[src/rtl/fetch_stage.sv]
// Instruction-fetch stage and IF/ID pipeline register for the 5-stage MIPS32 core.
// Owns the PC, applies decode-stage redirects and load-use stalls, and drains the pipe on stop.

module fetch_stage #(
    parameter logic [31:0] RESET_PC   = 32'h0000_0000,
    parameter int unsigned HALT_DRAIN = 4
) (
    input  logic        CLK,
    input  logic        RST_N,
    input  logic        StallF,
    input  logic        BranchD,
    input  logic [1:0]  SrcPCD,
    input  logic [31:0] BranchOffsetD,
    input  logic [31:0] JrTargetD,
    input  logic        StopD,
    output logic [31:0] ImemAddr,
    input  logic [31:0] ImemData,
    output logic [31:0] InstrD,
    output logic [31:0] PCPlus4D,
    output logic        ValidD,
    output logic        Halted
);

    localparam int unsigned CntW = 4;
    localparam logic [CntW-1:0] DrainInit = CntW'(HALT_DRAIN - 1);

    typedef enum logic [1:0] {
        StRun   = 2'd0,
        StDrain = 2'd1,
        StHalt  = 2'd2
    } state_e;

    state_e          state_q, state_d;
    logic [CntW-1:0] cnt_q, cnt_d;
    logic [31:0]     pc_q, pc_d;
    logic [31:0]     instr_q, instr_d;
    logic [31:0]     pc_plus4_q, pc_plus4_d;
    logic            valid_q, valid_d;
    logic            halted_q, halted_d;

    logic [31:0]     pc_plus4;
    logic [31:0]     branch_target;
    logic [31:0]     jump_target;
    logic [31:0]     redirect_target;
    logic            redirect;

    assign pc_plus4      = pc_q + 32'd4;
    assign branch_target = pc_plus4_q + (BranchOffsetD << 2);
    // Jump target comes from the IF/ID copy of the instruction, not from the memory port.
    assign jump_target   = {pc_plus4_q[31:28], instr_q[25:0], 2'b00};
    assign redirect      = BranchD && (SrcPCD != 2'b00);

    always_comb begin
        redirect_target = pc_plus4;
        unique case (SrcPCD)
            2'b01:   redirect_target = branch_target;
            2'b10:   redirect_target = jump_target;
            2'b11:   redirect_target = JrTargetD;
            default: redirect_target = pc_plus4;
        endcase
    end

    always_comb begin
        state_d    = state_q;
        cnt_d      = cnt_q;
        pc_d       = pc_q;
        instr_d    = instr_q;
        pc_plus4_d = pc_plus4_q;
        valid_d    = valid_q;
        halted_d   = halted_q;

        unique case (state_q)
            StRun: begin
                if (StallF) begin
                    // Stall outranks redirect and stop; both are re-sampled once it clears.
                end else if (redirect) begin
                    pc_d       = redirect_target;
                    instr_d    = 32'h0;
                    pc_plus4_d = 32'h0;
                    valid_d    = 1'b0;
                end else if (StopD && valid_q) begin
                    state_d    = StDrain;
                    cnt_d      = DrainInit;
                    instr_d    = 32'h0;
                    pc_plus4_d = 32'h0;
                    valid_d    = 1'b0;
                end else begin
                    pc_d       = pc_plus4;
                    instr_d    = ImemData;
                    pc_plus4_d = pc_plus4;
                    valid_d    = 1'b1;
                end
            end
            StDrain: begin
                instr_d    = 32'h0;
                pc_plus4_d = 32'h0;
                valid_d    = 1'b0;
                if (cnt_q == '0) begin
                    state_d  = StHalt;
                    halted_d = 1'b1;
                end else begin
                    cnt_d = cnt_q - 1'b1;
                end
            end
            StHalt: begin
                halted_d = 1'b1;
            end
            default: begin
                state_d = StRun;
            end
        endcase
    end

    always_ff @(posedge CLK or negedge RST_N) begin
        if (!RST_N) begin
            state_q    <= StRun;
            cnt_q      <= '0;
            pc_q       <= RESET_PC;
            instr_q    <= 32'h0;
            pc_plus4_q <= 32'h0;
            valid_q    <= 1'b0;
            halted_q   <= 1'b0;
        end else begin
            state_q    <= state_d;
            cnt_q      <= cnt_d;
            pc_q       <= pc_d;
            instr_q    <= instr_d;
            pc_plus4_q <= pc_plus4_d;
            valid_q    <= valid_d;
            halted_q   <= halted_d;
        end
    end

    assign ImemAddr = pc_q;
    assign InstrD   = instr_q;
    assign PCPlus4D = pc_plus4_q;
    assign ValidD   = valid_q;
    assign Halted   = halted_q;

endmodule
[config.mk]
export PLATFORM = ihp-sg13g2
export DESIGN_NAME = fetch_stage
export DESIGN_NICKNAME = d
export VERILOG_FILES = /design/src/rtl/fetch_stage.sv
export SDC_FILE = /design/constraint.sdc
export NUM_CORES = 1
export LEC_CHECK = 0
export BUFFER_PORTS_ARGS = -buffer_cell sg13g2_buf_2
export CORE_MARGIN = 30
export CORE_UTILIZATION = 30
export DETAILED_ROUTE_END_ITERATION = 16
export GPL_ROUTABILITY_DRIVEN = 0
export REMOVE_ABC_BUFFERS = 1
export SYNTH_ARGS = -nofsm -noshare
export SYNTH_HDL_FRONTEND = slang
export SYNTH_SLANG_ARGS = --single-unit
[constraint.sdc]
create_clock -name CLK -period 2.16 [get_ports CLK]
set_input_delay 0.108 -clock CLK [delete_from_list [all_inputs] [get_ports CLK]]
set_output_delay 0.108 -clock CLK [all_outputs]
set_load 0.05 [all_outputs]
==> Word-level counts from Yosys, hierarchy flattened <==
Cells that the tools add are included.
{ "word_totals": {"reg_bits": 104, "output_inout_bits": 98, "elab_cells": 62, "inputBits": 103} }
{ "classes": {"eq_ne": 11, "bitwise": 2, "n_mux": 27, "n_reduce_logical": 12, "add_sub_neg": 3} }
{ "op_table": {"columns": ["operator", "count"], "rows": [
  ["32-bit two-way mux", 8],
  ["32-bit one-hot mux with 2 select lines", 2],
  ["32-bit one-hot mux with 3 select lines", 1],
  ["32-bit by 3-bit adder with 32-bit output (second input constant)", 1],
  ["32-bit adder", 1],
  ["4-bit two-way mux", 4],
  ["2-bit inequality test (second input constant)", 6],
  ["5-bit AND reduction", 2],
  ["2-bit two-way mux", 4],
  ["4-bit one-hot mux with 2 select lines", 1],
  ["2-bit equality test (second input constant)", 3],
  ["2-bit one-hot mux with 3 select lines", 1],
  ["2-bit nonzero test", 3],
  ["2-bit by 1-bit equality test with 1-bit output (second input constant)", 2],
  ["4-bit zero test", 1],
  ["1-bit two-way mux", 4],
  ["1-bit one-hot mux with 2 select lines", 2],
  ["2-bit AND reduction", 2],
  ["4-bit by 1-bit subtractor with 4-bit output (second input constant)", 1],
  ["3-bit AND reduction", 1],
  ["1-bit logical AND", 2],
  ["2-bit zero test", 1],
  ["1-bit NOT", 2]
]} }

==> Longest topological paths before layout <==
Gate-level depths: netlist (run 1).
{ "logic_depth": {"depth_word": 5, "ltp_mapped": 20, "depth_no_buf": 13} }

==> Least setup slack after synthesis (run 1) <==
No wires, ideal clock.
{ "synth_path": {"kind": "reg-to-reg", "from": "register pc_q[2] (netlist: ImemAddr[2])", "to": "register pc_q[31] (netlist: ImemAddr[31])", "synth_period_minus_slack_ns": 2.596, "required_time_ns": 2.027, "setup_slack_ns": -0.436, "setup_ns": 0.133, "t_arrival_ns": 2.463, "stages_incl_launch_ff": 20, "path_buffers": 7, "path_cell_list": "dfrbpq_1 buf_16 and3_1 buf_8 and4_1 buf_4 and2_2 buf_8 and4_1 buf_8 nand2_2 nor3_2 and3_1 buf_4 and3_1 buf_8 nand3_1 a21o_1 a21oi_2 a221oi_1"} }
{ "synth_via": {"elab_chain_cells": 3, "word_cells_on_any_way": 4, "cone_classes": "add/sub (1); mux (3)"} }
{ "synth_rtl": {"columns": ["element", "line_no", "source"], "rows": [
  ["start: declaration", "35", "logic [31:0] pc_q, pc_d;"],
  ["start signal: assignment", "126", "pc_q <= pc_d;"],
  ["32-bit by 3-bit adder with 32-bit output *", "47", "assign pc_plus4 = pc_q + 32'd4;"],
  ["32-bit one-hot mux with 3 select lines / 32-bit two-way mux (equally long branches)", "55, 81", null],
  ["32-bit two-way mux *", "76", "end else if (redirect) begin"]
]} }
Every way passes the cells marked *; elsewhere a longest branch is shown, timed or not. The select of a mux whose other input is x is not followed.
A chain may end at the register's enable or synchronous reset.

==> Worst setup path in the final report (run 1) <==
{ "layout_path": {"from": "register pc_plus4_q[11] (netlist: PCPlus4D[11])", "to": "register pc_q[25] (netlist: ImemAddr[25])"} }
{ "layout_via": {"elab_chain_cells": 3} }
{ "layout_rtl": {"columns": ["element", "line_no", "source"], "rows": [
  ["start: declaration", "37", "logic [31:0] pc_plus4_q, pc_plus4_d;"],
  ["start signal: assignment", "128", "pc_plus4_q <= pc_plus4_d;"],
  ["32-bit adder", "48", "assign branch_target = pc_plus4_q + (BranchOffsetD << 2);"],
  ["32-bit one-hot mux with 3 select lines", "55", "unique case (SrcPCD)"],
  ["32-bit two-way mux", "76", null]
]} }
No other way between the ends.

==> key figures, run 1 <==
STA
  – Pins over their fanout limit: 1
  – Final cycle utilization of the critical path: 1.045
  – Setup Total Neg Slack: -0.2953 ns
  – Worst setup margin: -0.09626 ns
  – Final number of hold-violating endpoints: 0
  – Shortest clock period the worst path allows after layout: 2.256 ns
  – Final number of max-transition violations: 0
  – RSZ-0062 raised after global routing: true
  – Number of setup violations in the final report: 6
  – Hold_ws: 0.01553 ns
  – Fmax: 443.2 MHz
  – Tightest Pin Transition: 0.4378 ns
  – Worst slew margin: 0.8254
  – Clock skew after layout: 0.005168 ns

Setup path
  – Critical Path Start: PCPlus4D[11]
  – Worst setup slack for register-to-register paths: -0.1 ns
  – Critical Path Source Type: register
  – Crit Path Max Fanout: 4
  – Reg-to-Reg Start: PCPlus4D[11]
  – Required time at the worst-slack endpoint: 2.35 ns
  – Worst r2r path cells: 19
  – Reg-to-reg critical path endpoint: ImemAddr[25]
  – Endpoint class of the critical path: register
  – Data arrival time of the critical path: 2.44 ns
  – Type of the worst setup path: reg -> reg

Yosys
  – Yosys warns: 1
  – Library cell occupying the most area in the post-synthesis netlist: sg13g2_dfrbpq_1
  – Ys flop type: sg13g2_dfrbpq_1
  – Largest cells by area after synthesis: sg13g2_dfrbpq_1, sg13g2_o21ai_1, sg13g2_xnor2_1, sg13g2_a22oi_1, sg13g2_a21oi_1
  – Number of flip-flops and latches in the synthesized netlist: 104
  – Number of cells produced by synthesis: 964
  – Most common cell in the synthesized netlist: sg13g2_o21ai_1
  – Netlist area before placement: 0.01323 sq mm
  – Area share of the leading cell type in the synthesized netlist: 0.3851
  – Count of distinct cell types in the synthesized netlist: 34
  – Sequential share of the synthesized area: 0.3851
  – Leading post-synthesis cells by instance count: sg13g2_o21ai_1, sg13g2_dfrbpq_1, sg13g2_inv_1, sg13g2_a22oi_1, sg13g2_nand2_1
  – Mean Syn Cell Area: 13.73 sq um

Routing
  – First-pass DRT Iterations: 5
  – Post-route Metal2 wirelength: 21080 microns
  – DRC: 0
  – Metal4 WL: 1044 microns
  – Routed via count: 7803
  – Via/cell ratio: 6.054
  – Routed WL: 42380 microns
  – Final routed wire length divided by cell count: 32.87 microns
  – Number of nets with antenna violations after routing: 0
  – Metal3 wire len: 20230 microns
  – Iter 0 DRT Violations: 462

Global route
  – Largest net degree at the start of global routing: 17
  – First-pass GRT wire length: 60880 microns
  – Initial antenna violation count: 0
  – Total Routing Usage GR: 0.07539
  – Congestion Overflow GR: 0
  – Vias in the first global route: 7921

Outcome
  – Violated checks: fanout limit, setup timing
  – Status: complete, but fails checks

Cells and area
  – Number of diodes: 0
  – Final-layout fill cell count: 2884
  – Area growth from synthesis to final layout: 27.45%
  – Utilization of the core after routing: 0.3868
  – Final cell area excluding filler cells: 0.01687 sq mm
  – Number of standard cells in the layout, taps in and fillers out: 1289
  – Proportion of layout cells with a drive suffix above 1: 0.2087
  – Post-layout net count: 1386

Place
  – IO Port Bufs: 198
  – Placement Cell Area: 0.01528 sq mm
  – Post-Place Cells: 1215
  – Worst slack after detailed placement: -0.1650 ns
  – DPL Wire Length: 34130 microns

Pwr
  – Total power density per cell area: 660.2 mW/mm^2
  – Post-layout power: 11.14 mW
  – Cell leakage power: 1748 nW
  – Maximum ir drop on the vdd rail: 10.43 mV

Hold path
  – Worst hold path endpoint: InstrD[25]
  – Path category of the worst min-delay check: in -> reg
  – Min-Delay Startpoint: ImemData[25]
  – Number of instances on the worst hold path: 3

CTS
  – Clock buffer count from CTS: 17
  – Largest buffer count on any clock path: 2
  – Sink Count: 104
  – Root Driver: sg13g2_buf_8
  – CTS clk-pin slew, worst paths: 0.03 ns
  – H-tree depth: 4
  – Worst-Skew Late Latency: 0.31 ns
  – TritonCTS clock tree: built

Flow run
  – Number of violations of the max-capacitance limit: 0

Floorplanning
  – Rows: 55
  – Number of well taps: 0
  – Initial core utilization: 0.3035
  – Die outline height: 270.0 microns
  – I/O pin count: 201
  – Area of the core: 0.04361 sq mm
  – DIE AREA: 0.07292 sq mm
  – Die width: 270.0 microns
[final cells by class]
class | count | area (sq um) | area share
timing repair buffer | 388 | 3536 | 0.2097
clock buffer | 17 | 749.3 | 0.04443
clock inverter | 8 | 43.55 | 0.002582
sequential | 104 | 5106 | 0.3027
multi-input combinational | 673 | 6893 | 0.4087
inverter | 99 | 538.9 | 0.03195
[where the power goes]
| group | switching, mW | internal (mW) |
|---|---|---|
| clock network | 0.636 | 1.12 |
| logic | 3.29 | 1.71 |
| registers | 0.619 | 3.76 |
[repair_timing]
| item | CTS | global route |
|---|---|---|
| gates resized for setup | 18 | 16 |
| hold buffers | 31 | 0 |
| setup buffers | 7 | 12 |
| setup endpoints to repair | 11 | 19 |
| endpoints found under the hold margin | 31 | 0 |
| pin swaps | 20 | 28 |
[worst max-delay path, cell delays in order (launching register included)]
cell	delay [ns]
sg13g2_dfrbpq_2	0.19
sg13g2_buf_2	0.08
sg13g2_nor2_2	0.03
sg13g2_nor4_2	0.11
sg13g2_and4_1	0.20
sg13g2_a221oi_1	0.09
sg13g2_buf_2	0.11
sg13g2_a221oi_1	0.13
sg13g2_buf_2	0.13
sg13g2_buf_1	0.08
sg13g2_a21oi_2	0.08
sg13g2_a21oi_2	0.12
sg13g2_buf_1	0.11
sg13g2_buf_1	0.08
sg13g2_xnor2_1	0.09
sg13g2_nand2b_1	0.07
sg13g2_a221oi_1	0.17
sg13g2_nor3_1	0.09
sg13g2_o21ai_1	0.11
sg13g2_o21ai_1	0.06
[placed cells by master, fill, tap and decap left out, drive strengths merged, types with 10 or more instances in the layout]
| cell | instances |
|---|---|
| dlygate4sd3 | 31 |
| a22oi | 81 |
| inv | 107 |
| nand2 | 75 |
| xnor2 | 64 |
| and3 | 14 |
| and2 | 17 |
| a21oi | 62 |
| xor2 | 20 |
| o21ai | 108 |
| dfrbpq | 104 |
| nor2 | 72 |
| nand3 | 22 |
| a221oi | 10 |
| nand2b | 31 |
| nor2b | 10 |
| nor3 | 34 |
| buf | 374 |
| a21o | 21 |
[logic make-up after synthesis]
group / Yosys count / share of synthesized area
xor gates and xnor gates: 84 / 0.09215
muxes: 4 / 0.005485
DFF: 104 / 0.3851
and+or+nand+nor: 303 / 0.1993
AOI/OAI and AO/OA: 282 / 0.2149
buffers and inverters: 187 / 0.1031
[flip-flops by register name (all words and copies together) (netlist names)]
| signal | flops |
|---|---|
| cnt_q | 4 |
| ValidD | 1 |
| ImemAddr | 32 |
| state_q | 2 |
| Halted | 1 |
| PCPlus4D | 32 |
| InstrD | 32 |
[worst max-delay path by stage]
stage | cells after the start | endpoint | slack, ns
global route | 17 | ImemAddr[30] | -0.29
CTS | 16 | ImemAddr[28] | -0.03
finish | 19 | ImemAddr[25] | -0.1
floorplan | 13 | ImemAddr[26] | -0.23
global placement | 16 | ImemAddr[21] | -0.06
detailed placement | 14 | ImemAddr[28] | -0.17
[metal layers]
layer	track usage	vias to the layer above	part of all wire
Metal1	-	3963	-
Metal2	0.1740	3640	0.50
Metal3	0.1295	198	0.48
Metal4	0.002011	2	0.025
Metal5	0	-	0.00054
Power figures use the tool's default switching activity.
==> run 2, diff against run 1 <==
- CTS_CLUSTER_SIZE: unset -> 8
- SKIP_CTS_REPAIR_TIMING: unset -> 1
==> key figures, run 2 (same netlist as run 1, synthesis figures left out) <==
Outcome
  – Status: complete, but fails checks (unchanged)
  – Violated checks: fanout limit, setup timing (unchanged)

Routing
  – DRC: 0 (unchanged)
  – Iter 0 DRT Violations: 424 (was 462)
  – Metal4 WL: 1092 microns (was 1044 microns)
  – Metal3 wire len: 20240 microns (was 20230 microns)
  – Routed WL: 42240 microns (was 42380 microns)
  – Via/cell ratio: 6.049 (was 6.054)
  – First-pass DRT Iterations: 4 (was 5)
  – Final routed wire length divided by cell count: 32.84 microns (was 32.87 microns)
  – Routed via count: 7779 (was 7803)
  – Number of nets with antenna violations after routing: 0 (unchanged)
  – Post-route Metal2 wirelength: 20880 microns (was 21080 microns)

Pwr
  – Clock Power Share: 0.158 (about the same)
  – Portion of total power attributed to sequential cells: 0.393 (about the same)
  – Internal power component: 6.568 mW (was 6.586 mW)
  – Maximum ir drop on the vdd rail: 10.46 mV (was 10.43 mV)
  – Net Switching: 4.530 mW (was 4.549 mW)
  – Cell leakage power: 1755 nW (was 1748 nW)
  – Total power density per cell area: 660.2 mW/mm^2 (about the same)
  – Combinational cell fraction of total power: 0.448 (was 0.449)
  – Fraction of power spent switching nets: 0.4081 (was 0.4085)

Cells and area
  – Most frequent standard cell in the layout excluding fill and tap cells: sg13g2_buf_2 (unchanged)
  – Number of diodes: 0 (unchanged)
  – Final-layout fill cell count: 2868 (was 2884)
  – Area growth from synthesis to final layout: 27.04% (was 27.45%)
  – Post-layout net count: 1383 (was 1386)
  – Proportion of layout cells with a drive suffix above 1: 0.2006 (was 0.2087)
  – Commonest cells after routing, fill and taps aside: sg13g2_buf_2, sg13g2_buf_1, sg13g2_o21ai_1 (unchanged)

Flow run
  – Number of violations of the max-capacitance limit: 0 (unchanged)

Hold path
  – Path category of the worst min-delay check: in -> reg (unchanged)

STA
  – Worst setup margin: -0.06250 ns (was -0.09626 ns)
  – Final number of hold-violating endpoints: 0 (unchanged)
  – Fmax: 449.9 MHz (was 443.2 MHz)
  – Clock skew after layout: 0.004907 ns (was 0.005168 ns)
  – Hold_ws: 0.01326 ns (was 0.01553 ns)
  – Number of setup violations in the final report: 6 (unchanged)
  – Final number of max-transition violations: 0 (unchanged)
  – Shortest clock period the worst path allows after layout: 2.222 ns (was 2.256 ns)
  – Final cycle utilization of the critical path: 1.029 (was 1.045)
  – Tightest Pin Transition: 0.4284 ns (was 0.4378 ns)
  – RSZ-0062 raised after global routing: true (unchanged)
  – Worst slew margin: 0.8292 (was 0.8254)
  – Pins over their fanout limit: 1 (unchanged)

Floorplanning
  – Rows: 55 (unchanged)
  – Initial core utilization: 0.3035 (unchanged)
  – Die outline height: 270.0 microns (unchanged)
  – Number of well taps: 0 (unchanged)
  – Area of the core: 0.04361 sq mm (unchanged)
  – Die width: 270.0 microns (unchanged)
  – DIE AREA: 0.07292 sq mm (unchanged)
  – I/O pin count: 201 (unchanged)

Setup path
  – Endpoint class of the critical path: register (unchanged)
  – Crit Path Max Fanout: 7 (was 4)
  – Required time at the worst-slack endpoint: 2.35 ns (about the same)
  – Worst setup slack for register-to-register paths: -0.06 ns (was -0.1 ns)
  – Data arrival time of the critical path: 2.41 ns (was 2.44 ns)
  – Critical Path Source Type: register (unchanged)
  – Type of the worst setup path: reg -> reg (unchanged)

Global route
  – Vias in the first global route: 7794 (was 7921)
  – Total Routing Usage GR: 0.07447 (was 0.07539)
  – Congestion Overflow GR: 0 (unchanged)
  – Initial antenna violation count: 0 (unchanged)
  – Largest net degree at the start of global routing: 17 (unchanged)
  – First-pass GRT wire length: 59970 microns (was 60880 microns)

CTS
  – H-tree depth: 4 (unchanged)
  – Worst-Skew Late Latency: 0.30 ns (was 0.31 ns)
  – Root Driver: sg13g2_buf_8 (unchanged)
  – CTS clk-pin slew, worst paths: 0.03 ns (about the same)
  – TritonCTS clock tree: built (unchanged)
  – Clock buffer count from CTS: 17 (unchanged)
  – Sink Count: 104 (unchanged)
  – Largest buffer count on any clock path: 2 (unchanged)

Place
  – DPL Wire Length: 34130 microns (unchanged)
  – IO Port Bufs: 198 (unchanged)
  – Worst slack after detailed placement: -0.1650 ns (unchanged)
[run 2: changes by cell type in the layout (fill, tap and decap cells not counted), sizes merged]
cell / delta
buf: -3
[run 2: area by class of cell]
class                      count  area [sq um]  area share
multi-input combinational    673          6855      0.4077
sequential                   104          5097      0.3032
timing repair buffer         385          3529      0.2099
clock buffer                  17         749.3     0.04457
inverter                      99         538.9     0.03205
clock inverter                 8         43.55    0.002590
[run 2: path summary, 6_finish.rpt]
kind | startpoint | to | depth (start not counted)
min | ImemData[25] | InstrD[25] | 3
min reg2reg | cnt_q[3] | cnt_q[3] | 2
min in group asynchronous | RST_N | PCPlus4D[1] | 1
max reg2reg | PCPlus4D[8] | ImemAddr[27] | 17
max in group asynchronous | RST_N | PCPlus4D[24] | 4
max | PCPlus4D[8] | ImemAddr[27] | 17
[run 2: routing by layer]
layer	vias to the layer above	global-route usage	share of wire
Metal1	3963	-	-
Metal2	3628	0.1714	0.49
Metal3	186	0.1284	0.48
Metal4	2	0.001893	0.026
Metal5	-	0	0.00047
[run 2: through the flow]
step                        util  area [sq um]  cells  power, mW  setup TNS, ns
after floorplan                -         12410    876      7.376         -1.599
after global placement    0.3504         15280   1215      9.184        -0.2714
after detailed placement  0.3504         15280   1215      9.263         -1.013
after CTS                 0.3685         16070   1240      11.06         -1.149
after global routing      0.3855         16810   1286      11.73         -2.353
final                     0.3855         16810   1286      11.10        -0.2859
[run 2: power groups by stage]
| stage | Combinational [mW] | Sequential (mW) | Clock (mW) |
|---|---|---|---|
| 6_report | 4.98 | 4.36 | 1.76 |
| 5_1_grt | 5.40 | 4.45 | 1.87 |
| 4_1_cts | 4.90 | 4.36 | 1.80 |
| 3_5_place_dp | 4.88 | 4.38 | 0 |
| 3_3_place_gp | 4.83 | 4.36 | 0 |
| 2_1_floorplan | 1.88 | 5.49 | 0 |
[run 2: critical path, stage by stage, from the launching register on]
cell	delay (ns)
sg13g2_dfrbpq_1	0.23
sg13g2_nor2_2	0.09
sg13g2_a21oi_1	0.10
sg13g2_a21o_1	0.16
sg13g2_a221oi_1	0.15
sg13g2_buf_2	0.13
sg13g2_a221oi_1	0.07
sg13g2_buf_2	0.13
sg13g2_a221oi_1	0.19
sg13g2_a21oi_2	0.08
sg13g2_o21ai_1	0.14
sg13g2_buf_1	0.10
sg13g2_buf_1	0.06
sg13g2_nand2b_1	0.07
sg13g2_xnor2_1	0.10
sg13g2_o21ai_1	0.10
sg13g2_a22oi_1	0.09
sg13g2_a21o_1	0.11
